==> src/rtl/control_unit.sv <==
`default_nettype none
// ============================================================================
// Module   : control_unit
// Purpose  : Hardwired T0-T7 sequencer for the single-bus datapath, with
//            pause (stop) and halt. Define CU_MULDIV_EN to enable mul/div.
// Revision : 1.0 - initial release
// ============================================================================
module control_unit #(
    parameter int OPW = 5
) (
    input  logic        clk,
    input  logic        reset,
    input  logic [31:0] ir,
    input  logic        con_ff,
    input  logic        stop,
    output logic        gra,
    output logic        grb,
    output logic        grc,
    output logic        r_in,
    output logic        r_out,
    output logic        ba_out,
    output logic        pc_in,
    output logic        pc_out,
    output logic        inc_pc,
    output logic        ir_in,
    output logic        y_in,
    output logic        z_in,
    output logic        z_low_out,
    output logic        z_high_out,
    output logic        hi_in,
    output logic        hi_out,
    output logic        lo_in,
    output logic        lo_out,
    output logic        c_out,
    output logic        mar_in,
    output logic        mdr_in,
    output logic        mdr_out,
    output logic        read,
    output logic        write,
    output logic        inport_out,
    output logic        outport_in,
    output logic        con_in,
    output logic [3:0]  alu_op,
    output logic        run
);

    localparam logic [3:0] c_ST_RST   = 4'd0;
    localparam logic [3:0] c_ST_T0    = 4'd1;
    localparam logic [3:0] c_ST_T1    = 4'd2;
    localparam logic [3:0] c_ST_T2    = 4'd3;
    localparam logic [3:0] c_ST_T3    = 4'd4;
    localparam logic [3:0] c_ST_T4    = 4'd5;
    localparam logic [3:0] c_ST_T5    = 4'd6;
    localparam logic [3:0] c_ST_T6    = 4'd7;
    localparam logic [3:0] c_ST_T7    = 4'd8;
    localparam logic [3:0] c_ST_PAUSE = 4'd9;
    localparam logic [3:0] c_ST_HALT  = 4'd10;

    localparam logic [OPW-1:0] c_OP_LD   = OPW'(0);
    localparam logic [OPW-1:0] c_OP_LDI  = OPW'(1);
    localparam logic [OPW-1:0] c_OP_ST   = OPW'(2);
    localparam logic [OPW-1:0] c_OP_ADD  = OPW'(3);
    localparam logic [OPW-1:0] c_OP_SUB  = OPW'(4);
    localparam logic [OPW-1:0] c_OP_SHR  = OPW'(5);
    localparam logic [OPW-1:0] c_OP_SHL  = OPW'(6);
    localparam logic [OPW-1:0] c_OP_ROR  = OPW'(7);
    localparam logic [OPW-1:0] c_OP_ROL  = OPW'(8);
    localparam logic [OPW-1:0] c_OP_AND  = OPW'(9);
    localparam logic [OPW-1:0] c_OP_OR   = OPW'(10);
    localparam logic [OPW-1:0] c_OP_ADDI = OPW'(11);
    localparam logic [OPW-1:0] c_OP_ANDI = OPW'(12);
    localparam logic [OPW-1:0] c_OP_ORI  = OPW'(13);
`ifdef CU_MULDIV_EN
    localparam logic [OPW-1:0] c_OP_MUL  = OPW'(14);
    localparam logic [OPW-1:0] c_OP_DIV  = OPW'(15);
`endif
    localparam logic [OPW-1:0] c_OP_NEG  = OPW'(16);
    localparam logic [OPW-1:0] c_OP_NOT  = OPW'(17);
    localparam logic [OPW-1:0] c_OP_BR   = OPW'(18);
    localparam logic [OPW-1:0] c_OP_JR   = OPW'(19);
    localparam logic [OPW-1:0] c_OP_IN   = OPW'(21);
    localparam logic [OPW-1:0] c_OP_OUT  = OPW'(22);
    localparam logic [OPW-1:0] c_OP_MFHI = OPW'(23);
    localparam logic [OPW-1:0] c_OP_MFLO = OPW'(24);
    localparam logic [OPW-1:0] c_OP_HALT = OPW'(26);

    logic [3:0]     r_state;
    logic [3:0]     w_next;
    logic [3:0]     w_last;
    logic [3:0]     w_alu_code;
    logic [OPW-1:0] w_op;
    logic           w_is_alu;
    logic           w_is_imm;
    logic           w_is_unary;
    logic           w_is_addr;
    logic           w_is_muldiv;
    logic           w_unused;

    assign w_op       = ir[31 -: OPW];
    assign w_unused   = ^ir[31-OPW:0];
    assign w_is_alu   = (w_op >= c_OP_ADD) && (w_op <= c_OP_OR);
    assign w_is_imm   = (w_op >= c_OP_ADDI) && (w_op <= c_OP_ORI);
    assign w_is_unary = (w_op == c_OP_NEG) || (w_op == c_OP_NOT);
    assign w_is_addr  = (w_op == c_OP_LD) || (w_op == c_OP_LDI) || (w_op == c_OP_ST);
`ifdef CU_MULDIV_EN
    assign w_is_muldiv = (w_op == c_OP_MUL) || (w_op == c_OP_DIV);
`else
    assign w_is_muldiv = 1'b0;
`endif

    always_comb begin
        w_alu_code = 4'h0;
        case (w_op)
            c_OP_ADD, c_OP_ADDI: w_alu_code = 4'h2;
            c_OP_SUB:            w_alu_code = 4'h3;
            c_OP_SHR:            w_alu_code = 4'h4;
            c_OP_SHL:            w_alu_code = 4'h5;
            c_OP_ROR:            w_alu_code = 4'h6;
            c_OP_ROL:            w_alu_code = 4'h7;
            c_OP_OR, c_OP_ORI:   w_alu_code = 4'h1;
`ifdef CU_MULDIV_EN
            c_OP_MUL:            w_alu_code = 4'h8;
            c_OP_DIV:            w_alu_code = 4'h9;
`endif
            c_OP_NEG:            w_alu_code = 4'hA;
            c_OP_NOT:            w_alu_code = 4'hB;
            default:             w_alu_code = 4'h0;
        endcase
    end

    // Final step per opcode; anything without an execute phase ends at T2.
    always_comb begin
        w_last = c_ST_T2;
        if (w_is_alu || w_is_imm || (w_op == c_OP_LDI))
            w_last = c_ST_T5;
        else if (w_is_unary)
            w_last = c_ST_T4;
        else if ((w_op == c_OP_LD) || (w_op == c_OP_ST))
            w_last = c_ST_T7;
        else if ((w_op == c_OP_BR) || w_is_muldiv)
            w_last = c_ST_T6;
        else if ((w_op == c_OP_JR) || (w_op == c_OP_IN) || (w_op == c_OP_OUT) ||
                 (w_op == c_OP_MFHI) || (w_op == c_OP_MFLO))
            w_last = c_ST_T3;
    end

    always_comb begin
        w_next = r_state;
        case (r_state)
            c_ST_RST:   w_next = c_ST_T0;
            c_ST_PAUSE: w_next = stop ? c_ST_PAUSE : c_ST_T0;
            c_ST_HALT:  w_next = c_ST_HALT;
            default: begin
                if (r_state > c_ST_T7)
                    w_next = c_ST_RST;
                else if (r_state == w_last) begin
                    if (w_op == c_OP_HALT)
                        w_next = c_ST_HALT;
                    else
                        w_next = stop ? c_ST_PAUSE : c_ST_T0;
                end else
                    w_next = r_state + 4'd1;
            end
        endcase
    end

    always_ff @(posedge clk) begin
        if (reset)
            r_state <= c_ST_RST;
        else
            r_state <= w_next;
    end

    always_comb begin
        gra = 1'b0;  grb = 1'b0;  grc = 1'b0;  r_in = 1'b0;  r_out = 1'b0;
        ba_out = 1'b0;  pc_in = 1'b0;  pc_out = 1'b0;  inc_pc = 1'b0;
        ir_in = 1'b0;  y_in = 1'b0;  z_in = 1'b0;  z_low_out = 1'b0;
        z_high_out = 1'b0;  hi_in = 1'b0;  hi_out = 1'b0;  lo_in = 1'b0;
        lo_out = 1'b0;  c_out = 1'b0;  mar_in = 1'b0;  mdr_in = 1'b0;
        mdr_out = 1'b0;  read = 1'b0;  write = 1'b0;  inport_out = 1'b0;
        outport_in = 1'b0;  con_in = 1'b0;  alu_op = 4'h0;
        run = (r_state != c_ST_HALT);
        case (r_state)
            c_ST_T0: begin
                pc_out = 1'b1;  mar_in = 1'b1;  inc_pc = 1'b1;  z_in = 1'b1;  alu_op = 4'h2;
            end
            c_ST_T1: begin
                z_low_out = 1'b1;  pc_in = 1'b1;  read = 1'b1;  mdr_in = 1'b1;
            end
            c_ST_T2: begin
                mdr_out = 1'b1;  ir_in = 1'b1;
            end
            c_ST_T3: begin
                if (w_is_alu || w_is_imm) begin
                    grb = 1'b1;  r_out = 1'b1;  y_in = 1'b1;
                end else if (w_is_unary) begin
                    grb = 1'b1;  r_out = 1'b1;  z_in = 1'b1;  alu_op = w_alu_code;
                end else if (w_is_addr) begin
                    grb = 1'b1;  ba_out = 1'b1;  y_in = 1'b1;
                end else if (w_is_muldiv) begin
                    gra = 1'b1;  r_out = 1'b1;  y_in = 1'b1;
                end else if (w_op == c_OP_BR) begin
                    gra = 1'b1;  r_out = 1'b1;  con_in = 1'b1;
                end else if (w_op == c_OP_JR) begin
                    gra = 1'b1;  r_out = 1'b1;  pc_in = 1'b1;
                end else if (w_op == c_OP_IN) begin
                    inport_out = 1'b1;  gra = 1'b1;  r_in = 1'b1;
                end else if (w_op == c_OP_OUT) begin
                    gra = 1'b1;  r_out = 1'b1;  outport_in = 1'b1;
                end else if (w_op == c_OP_MFHI) begin
                    hi_out = 1'b1;  gra = 1'b1;  r_in = 1'b1;
                end else if (w_op == c_OP_MFLO) begin
                    lo_out = 1'b1;  gra = 1'b1;  r_in = 1'b1;
                end
            end
            c_ST_T4: begin
                if (w_is_alu) begin
                    grc = 1'b1;  r_out = 1'b1;  z_in = 1'b1;  alu_op = w_alu_code;
                end else if (w_is_imm) begin
                    c_out = 1'b1;  z_in = 1'b1;  alu_op = w_alu_code;
                end else if (w_is_unary) begin
                    z_low_out = 1'b1;  gra = 1'b1;  r_in = 1'b1;
                end else if (w_is_addr) begin
                    c_out = 1'b1;  z_in = 1'b1;  alu_op = 4'h2;
                end else if (w_is_muldiv) begin
                    grb = 1'b1;  r_out = 1'b1;  z_in = 1'b1;  alu_op = w_alu_code;
                end else if (w_op == c_OP_BR) begin
                    pc_out = 1'b1;  y_in = 1'b1;
                end
            end
            c_ST_T5: begin
                if (w_is_alu || w_is_imm || (w_op == c_OP_LDI)) begin
                    z_low_out = 1'b1;  gra = 1'b1;  r_in = 1'b1;
                end else if (w_is_addr) begin
                    z_low_out = 1'b1;  mar_in = 1'b1;
                end else if (w_is_muldiv) begin
                    z_low_out = 1'b1;  lo_in = 1'b1;
                end else if (w_op == c_OP_BR) begin
                    c_out = 1'b1;  z_in = 1'b1;  alu_op = 4'h2;
                end
            end
            c_ST_T6: begin
                if (w_op == c_OP_LD) begin
                    read = 1'b1;  mdr_in = 1'b1;
                end else if (w_op == c_OP_ST) begin
                    gra = 1'b1;  r_out = 1'b1;  mdr_in = 1'b1;
                end else if (w_is_muldiv) begin
                    z_high_out = 1'b1;  hi_in = 1'b1;
                end else if (w_op == c_OP_BR) begin
                    z_low_out = 1'b1;  pc_in = con_ff;
                end
            end
            c_ST_T7: begin
                if (w_op == c_OP_LD) begin
                    mdr_out = 1'b1;  gra = 1'b1;  r_in = 1'b1;
                end else if (w_op == c_OP_ST) begin
                    write = 1'b1;
                end
            end
            default: ;
        endcase
    end

endmodule
`default_nettype wire
==> config.mk <==
export PLATFORM = asap7
export DESIGN_NAME = control_unit
export DESIGN_NICKNAME = d
export VERILOG_FILES = /design/src/rtl/control_unit.sv
export SDC_FILE = /design/constraint.sdc
export NUM_CORES = 1
export LEC_CHECK = 0
export BUFFER_PORTS_ARGS = -buffer_cell BUFx2_ASAP7_75t_R
export CAP_MARGIN = 10
export CELL_PAD_IN_SITES_DETAIL_PLACEMENT = 1
export CELL_PAD_IN_SITES_GLOBAL_PLACEMENT = 1
export CORE_MARGIN = 1
export CORE_UTILIZATION = 25
export CORNER = BC
export DETAILED_ROUTE_END_ITERATION = 12
export PLACE_DENSITY_LB_ADDON = 0.1
export SLEW_MARGIN = 10
export SYNTH_ARGS = -nofsm -noshare
export SYNTH_HDL_FRONTEND = slang
export SYNTH_SLANG_ARGS = --single-unit
==> constraint.sdc <==
# times in ps, capacitances in fF
create_clock -name clk -period 270 [get_ports clk]
set_input_delay 13.5 -clock clk [delete_from_list [all_inputs] [get_ports clk]]
set_output_delay 13.5 -clock clk [all_outputs]
set_load 2 [all_outputs]
* Yosys cells after proc, flatten, opt, wreduce, memory -nomap -nowiden *
Memory sizes are Yosys's and may differ from the RTL's.
Index checks and enable logic that the tools add are counted.

cells by class
  reduce and logical (&&, ||, !) cells = 14
  $add $sub $neg = 1
  magnitude comparators = 5
  multiplexer cells = 132
  equal/unequal tests = 23

operators by type and width
  cell                                                  count
  2-to-1 mux 1 bit                                      99
  == test 5 bit (second input constant)                 9
  2-to-1 mux 4 bit                                      11
  == test 4 x 3 -> 1 bit (second input constant)        4
  one-hot mux 4 bit (4 select lines)                    1
  one-hot mux 1 bit (2 select lines)                    7
  == test 4 bit (second input constant)                 3
  one-hot mux 1 bit (4 select lines)                    3
  one-hot mux 4 bit (3 select lines)                    1
  <= comparator 5 x 4 -> 1 bit (second input constant)  2
  logical OR 1 bit                                      10
  2-to-1 mux 2 bit                                      5
  == test 4 x 2 -> 1 bit (second input constant)        2
  2-to-1 mux 3 bit                                      2
  one-hot mux 1 bit (3 select lines)                    2
  == test 5 x 1 -> 1 bit (second input constant)        1
  == test 5 x 2 -> 1 bit (second input constant)        1
  >= comparator 5 x 2 -> 1 bit (second input constant)  1
  >= comparator 5 x 4 -> 1 bit (second input constant)  1
  zero test 5 bit                                       1
  one-hot mux 1 bit (5 select lines)                    1
  adder 4 x 1 -> 4 bit (second input constant)          1
  == test 4 x 1 -> 1 bit (second input constant)        1
  == test 4 bit                                         1
  other kinds (4)                                       5

word-level totals
  word-level logic and storage cells = 177
  bits of input ports = 36
  memory bits (read-only) = 128
  bits in registers = 4
  memories kept = 1
  output and inout port bits = 32

memory list
  name             depth  width  read ports  clocked after memory_dff  write ports  RTL line  RTL
  (no name shown)  32     4      1           0                         0            113       case (w_op)

* Depth between registers and ports, before layout *
  depth in word-level cells = 14
  gate-level depth with buffers = 7
  mapped depth without buffers = 6

* Least setup slack after synthesis *
No wires, ideal clock.

  path kind = reg-to-reg
  start point = register r_state[3]
  end point = register r_state[1]
  library setup time = 9.2 ps
  path slack = 87.6 ps
  data required time = 260.8 ps
  data arrival time = 173.3 ps
  cell stages (with the launch flop) = 7
  buffers on the path = 1
  period minus slack after synthesis = 182.4 ps
  cells stage by stage = DFFHQNx1 -> BUFx2 -> INVx1 -> XNOR2x2 -> AO221x1 -> OR3x1 -> AO32x1

between the ends
  longest elaborated chain between the ends = 4
  elaborated cells between the ends (all ways) = 8
  those cells by class = order compare (1); eq/ne (3); mux (3); reduce/logical (1)

RTL lines
  element                                                                     RTL line  RTL
  start: declaration                                                          87        logic [3:0] r_state;
  start signal: assignment                                                    169       r_state <= c_ST_RST;
  start signal: assignment                                                    171       r_state <= w_next;
  parallel branches: the longest is 3 deep, another holds > comparator 4 bit  --
  one-hot mux 4 bit (3 select lines) (*)                                      149       case (r_state)

Mark *: on every way between the ends.
A chain may end at the register's enable or synchronous reset.

* Worst setup path in the final report *
  start point = register r_state[2]
  end point = output port r_out

between the ends
  longest elaborated chain between the ends = 2
  elaborated cells between the ends (all ways) = 4
  those cells by class = eq/ne (3); mux (1)

RTL lines
  element                                 RTL line  RTL
  == test 4 x 3 -> 1 bit                  183       case (r_state)
  one-hot mux 1 bit (3 select lines) (*)  183
  end: declaration                        20        output logic r_out,

Mark *: on every way between the ends. The rest lies on a longest branch, timed or not.

==> summary.md <==
| Metric | Value |
|---|---|
| Chip height | 10.2 microns |
| Setup crit start kind | flop |
| Max reg flops | 4 |
| Worst-Skew Late Latency | 26 ps |
| Seq pwr share | 0.148 |
| Synth unique cells | 32 |
| Period minus WS final | 227 ps |
| Int Pwr | 202 uW |
| Placed insts | 250 |
| Largest reg by FF count | r_state |
| Hold Path Class | in -> reg |
| First-pass GRT wire length | 791 microns |
| Post-CTS Hold Buffers | 0 |
| CTS H-Tree Depth | 1 |
| Largest registers | r_state: 4 flops |
| Number of global-route vias before repair | 1651 |
| Total grt overflow | 0 |
| Final setup skew | 1.55 ps |
| Clock buffer count from CTS | 3 |
| Root Buffer Master | BUFx2 |
| Antenna-violating nets left | 0 |
| TNS Setup | 0 ps |
| Drt total wl | 505 microns |
| Worst setup path class | reg -> out |
| TritonCTS clock tree | built |
| Pwr dens | 18100 nW/um^2 |
| Final core occ | 0.319 |
| Cell Area, Synth | 16.7 sq um |
| Hold path startpoint | reset |
| RSZ-0062 raised after global routing | no |
| Fill count | approximately 430 |
| Least-Margin Pin Slew | 62.9 ps |
| Slew Viols, Final | 0 |
| Max VDD drop | 2.48 mV |
| Setup Buffers After CTS | 0 |
| Share of cells above drive strength 1 | 0.421 |
| Most common cell after layout, fill and taps aside | BUFx2 |
| Final Power | 367 uW |
| Avg Cell Area, Syn | 0.100 sq um |
| Setup crit end kind | output port |
| Ports | 68 |
| Gr usage total | 0.0598 |
| Flop-to-flop setup slack | 66 ps |
| Clk buf depth | 2 |
| Row count | 29 |
| Routed vias | 1677 |
| Max-cap viol count | 0 |
| PostCTS Resize Cnt | 0 |
| Core area | 63.4 sq um |
| Antenna cells | 0 |
| Die area | 104 sq um |
| Clk pwr share | 0.067 |
| Largest net degree at the start of global routing | 21 |
| Multi-input logic area | 13.4 sq um |
| Vias per cell | 6.63 |
| Layout Nets | 233 |
| Area Growth Syn to Fin | 21.1% |
| Sink Count | 4 |
| Reg area | 1.17 sq um |
| Placer Congestion | 0.527 |
| Ys Warns | 1 |
| Post-DP HPWL | 402 microns |
| FF+latch count, synth | 4 |
| WP data required | 257 ps |
| Initial Util | 0.264 |
| Drt drc | 0 |
| IO buf count | 37 |
| Detailed Route Iter0 Violations | 41 |
| WL per Instance | ~2 microns |
| Relative slew slack | 0.803 |
| Crit Path Max Fanout | 11 |
| FMAX | 4400 MHz |
| Die width | 10.2 microns |
| Post-Layout Cell Count | 253 |
| Clk slew on worst S/H paths | 8 ps |
| Setup Viol. Count Final | 0 |
| Final hold vios | 0 |
| Seq/Total Area, Yosys | 0.0697 |
| DR pass1 iterations | 2 |
| Status | complete, no violations |
| Commonest cells after routing, fill and taps aside | 40 x BUFx2, 20 x AND3x1, 19 x AO21x1 |
| LEAKAGE | between 0.01 and 0.015 uW |
| Comb power frac | 0.785 |
| Tcrit/Tclk final | 0.842 |
| Post-Syn Instances | 167 |
| Critical path arrival | 214 ps |
| Switching Share | 0.450 |
| Reg2reg start | r_state[3] |
| Net load switching power | 165 uW |
| Crit path from | r_state[2] |
[area by class of cell]
type	instances	area share
Multi-Input combinational cell	131	0.662
Timing Repair Buffer	41	0.150
Tap cell	58	0.0835
Sequential cell	4	0.0576
Inverter	13	0.0288
Clock buffer	3	0.0108
Tie cell	3	0.00648
[power by group through the flow]
stage / sequential, uW / combinational, uW / clock (uW)
2_1_floorplan: 46.7 / 242 / 0
3_3_place_gp: 54.7 / 288 / 0
3_5_place_dp: 54.8 / 289 / 0
4_1_cts: 54.2 / 290 / 24.6
5_1_grt: 55.1 / 301 / 25.9
6_report: 54.3 / 288 / 24.6
[synth_stat cells]
master / number / area share
NAND2x1: 7 / 0.037
INVx2: 1 / 0.0035
AO31x2: 1 / 0.014
OR3x1: 14 / 0.073
BUFx6f: 2 / 0.017
TIELOx1: 1 / 0.0026
BUFx3: 1 / 0.0052
OR2x2: 2 / 0.010
MAJx2: 1 / 0.0078
INVx1: 12 / 0.031
XOR2x2: 2 / 0.019
OR4x1: 2 / 0.012
BUFx2: 14 / 0.061
DFFHQNx1: 4 / 0.070
OR5x1: 1 / 0.0070
AO221x1: 2 / 0.017
AND2x2: 11 / 0.058
NOR2x1: 6 / 0.031
XNOR2x2: 7 / 0.067
AOI21x1: 1 / 0.0070
OA211x2: 5 / 0.035
AND3x1: 20 / 0.10
AO21x1: 19 / 0.099
AOI221x1: 1 / 0.012
BUFx4f: 1 / 0.0070
OA21x2: 7 / 0.043
AO22x1: 1 / 0.0078
AND5x1: 1 / 0.0070
OAI21x1: 3 / 0.021
AO32x1: 6 / 0.042
AND4x1: 10 / 0.061
NOR2x2: 1 / 0.0087
[per-stage QoR]
step	hold WS, ps	instance area, sq um	worst slack (ps)
after CTS	20.2	20.3	43.9
after detailed placement	47.6	20.0	55.4
after global routing	21.3	20.3	37.3
final	20.6	20.3	42.7
after global placement	46.7	20.0	55.7
after floorplan	28.4	16.8	87.6
[worst max-delay path, cell delays in order (launching register included)]
cell and delay [ps]:
DFFHQNx1 52, INVx1 17, AND4x1 31, OA211x2 39
AO21x1 15, AO21x1 16, BUFx2 16
[final timing paths]
path | endpoint | cells past startpoint
max | r_out | 6
min | r_state[1] | 3
max reg2reg | r_state[3] | 5
min reg2reg | r_state[2] | 2
[layer usage]
layer,vias to the layer above,wire length (microns),part of all wire,GRT usage
M7,-,0,0,0
M6,0,0,0,0
M5,0,12,0.024,0.0109
M4,21,35,0.069,0.0201
M3,80,245,0.49,0.126
M2,918,212,0.42,0.131
M1,658,-,-,-
[cell families after synthesis]
group | Yosys count | share of synthesized area
other | 1 | 0.00262
AOI/OAI and AO/OA | 46 | 0.298
xor gates and xnor gates | 9 | 0.0863
and+or+nand+nor | 75 | 0.410
buffers and inverters | 31 | 0.126
adders and majority gates | 1 | 0.00785
DFF | 4 | 0.0697
No activity file was read; power rests on OpenSTA's default activity.
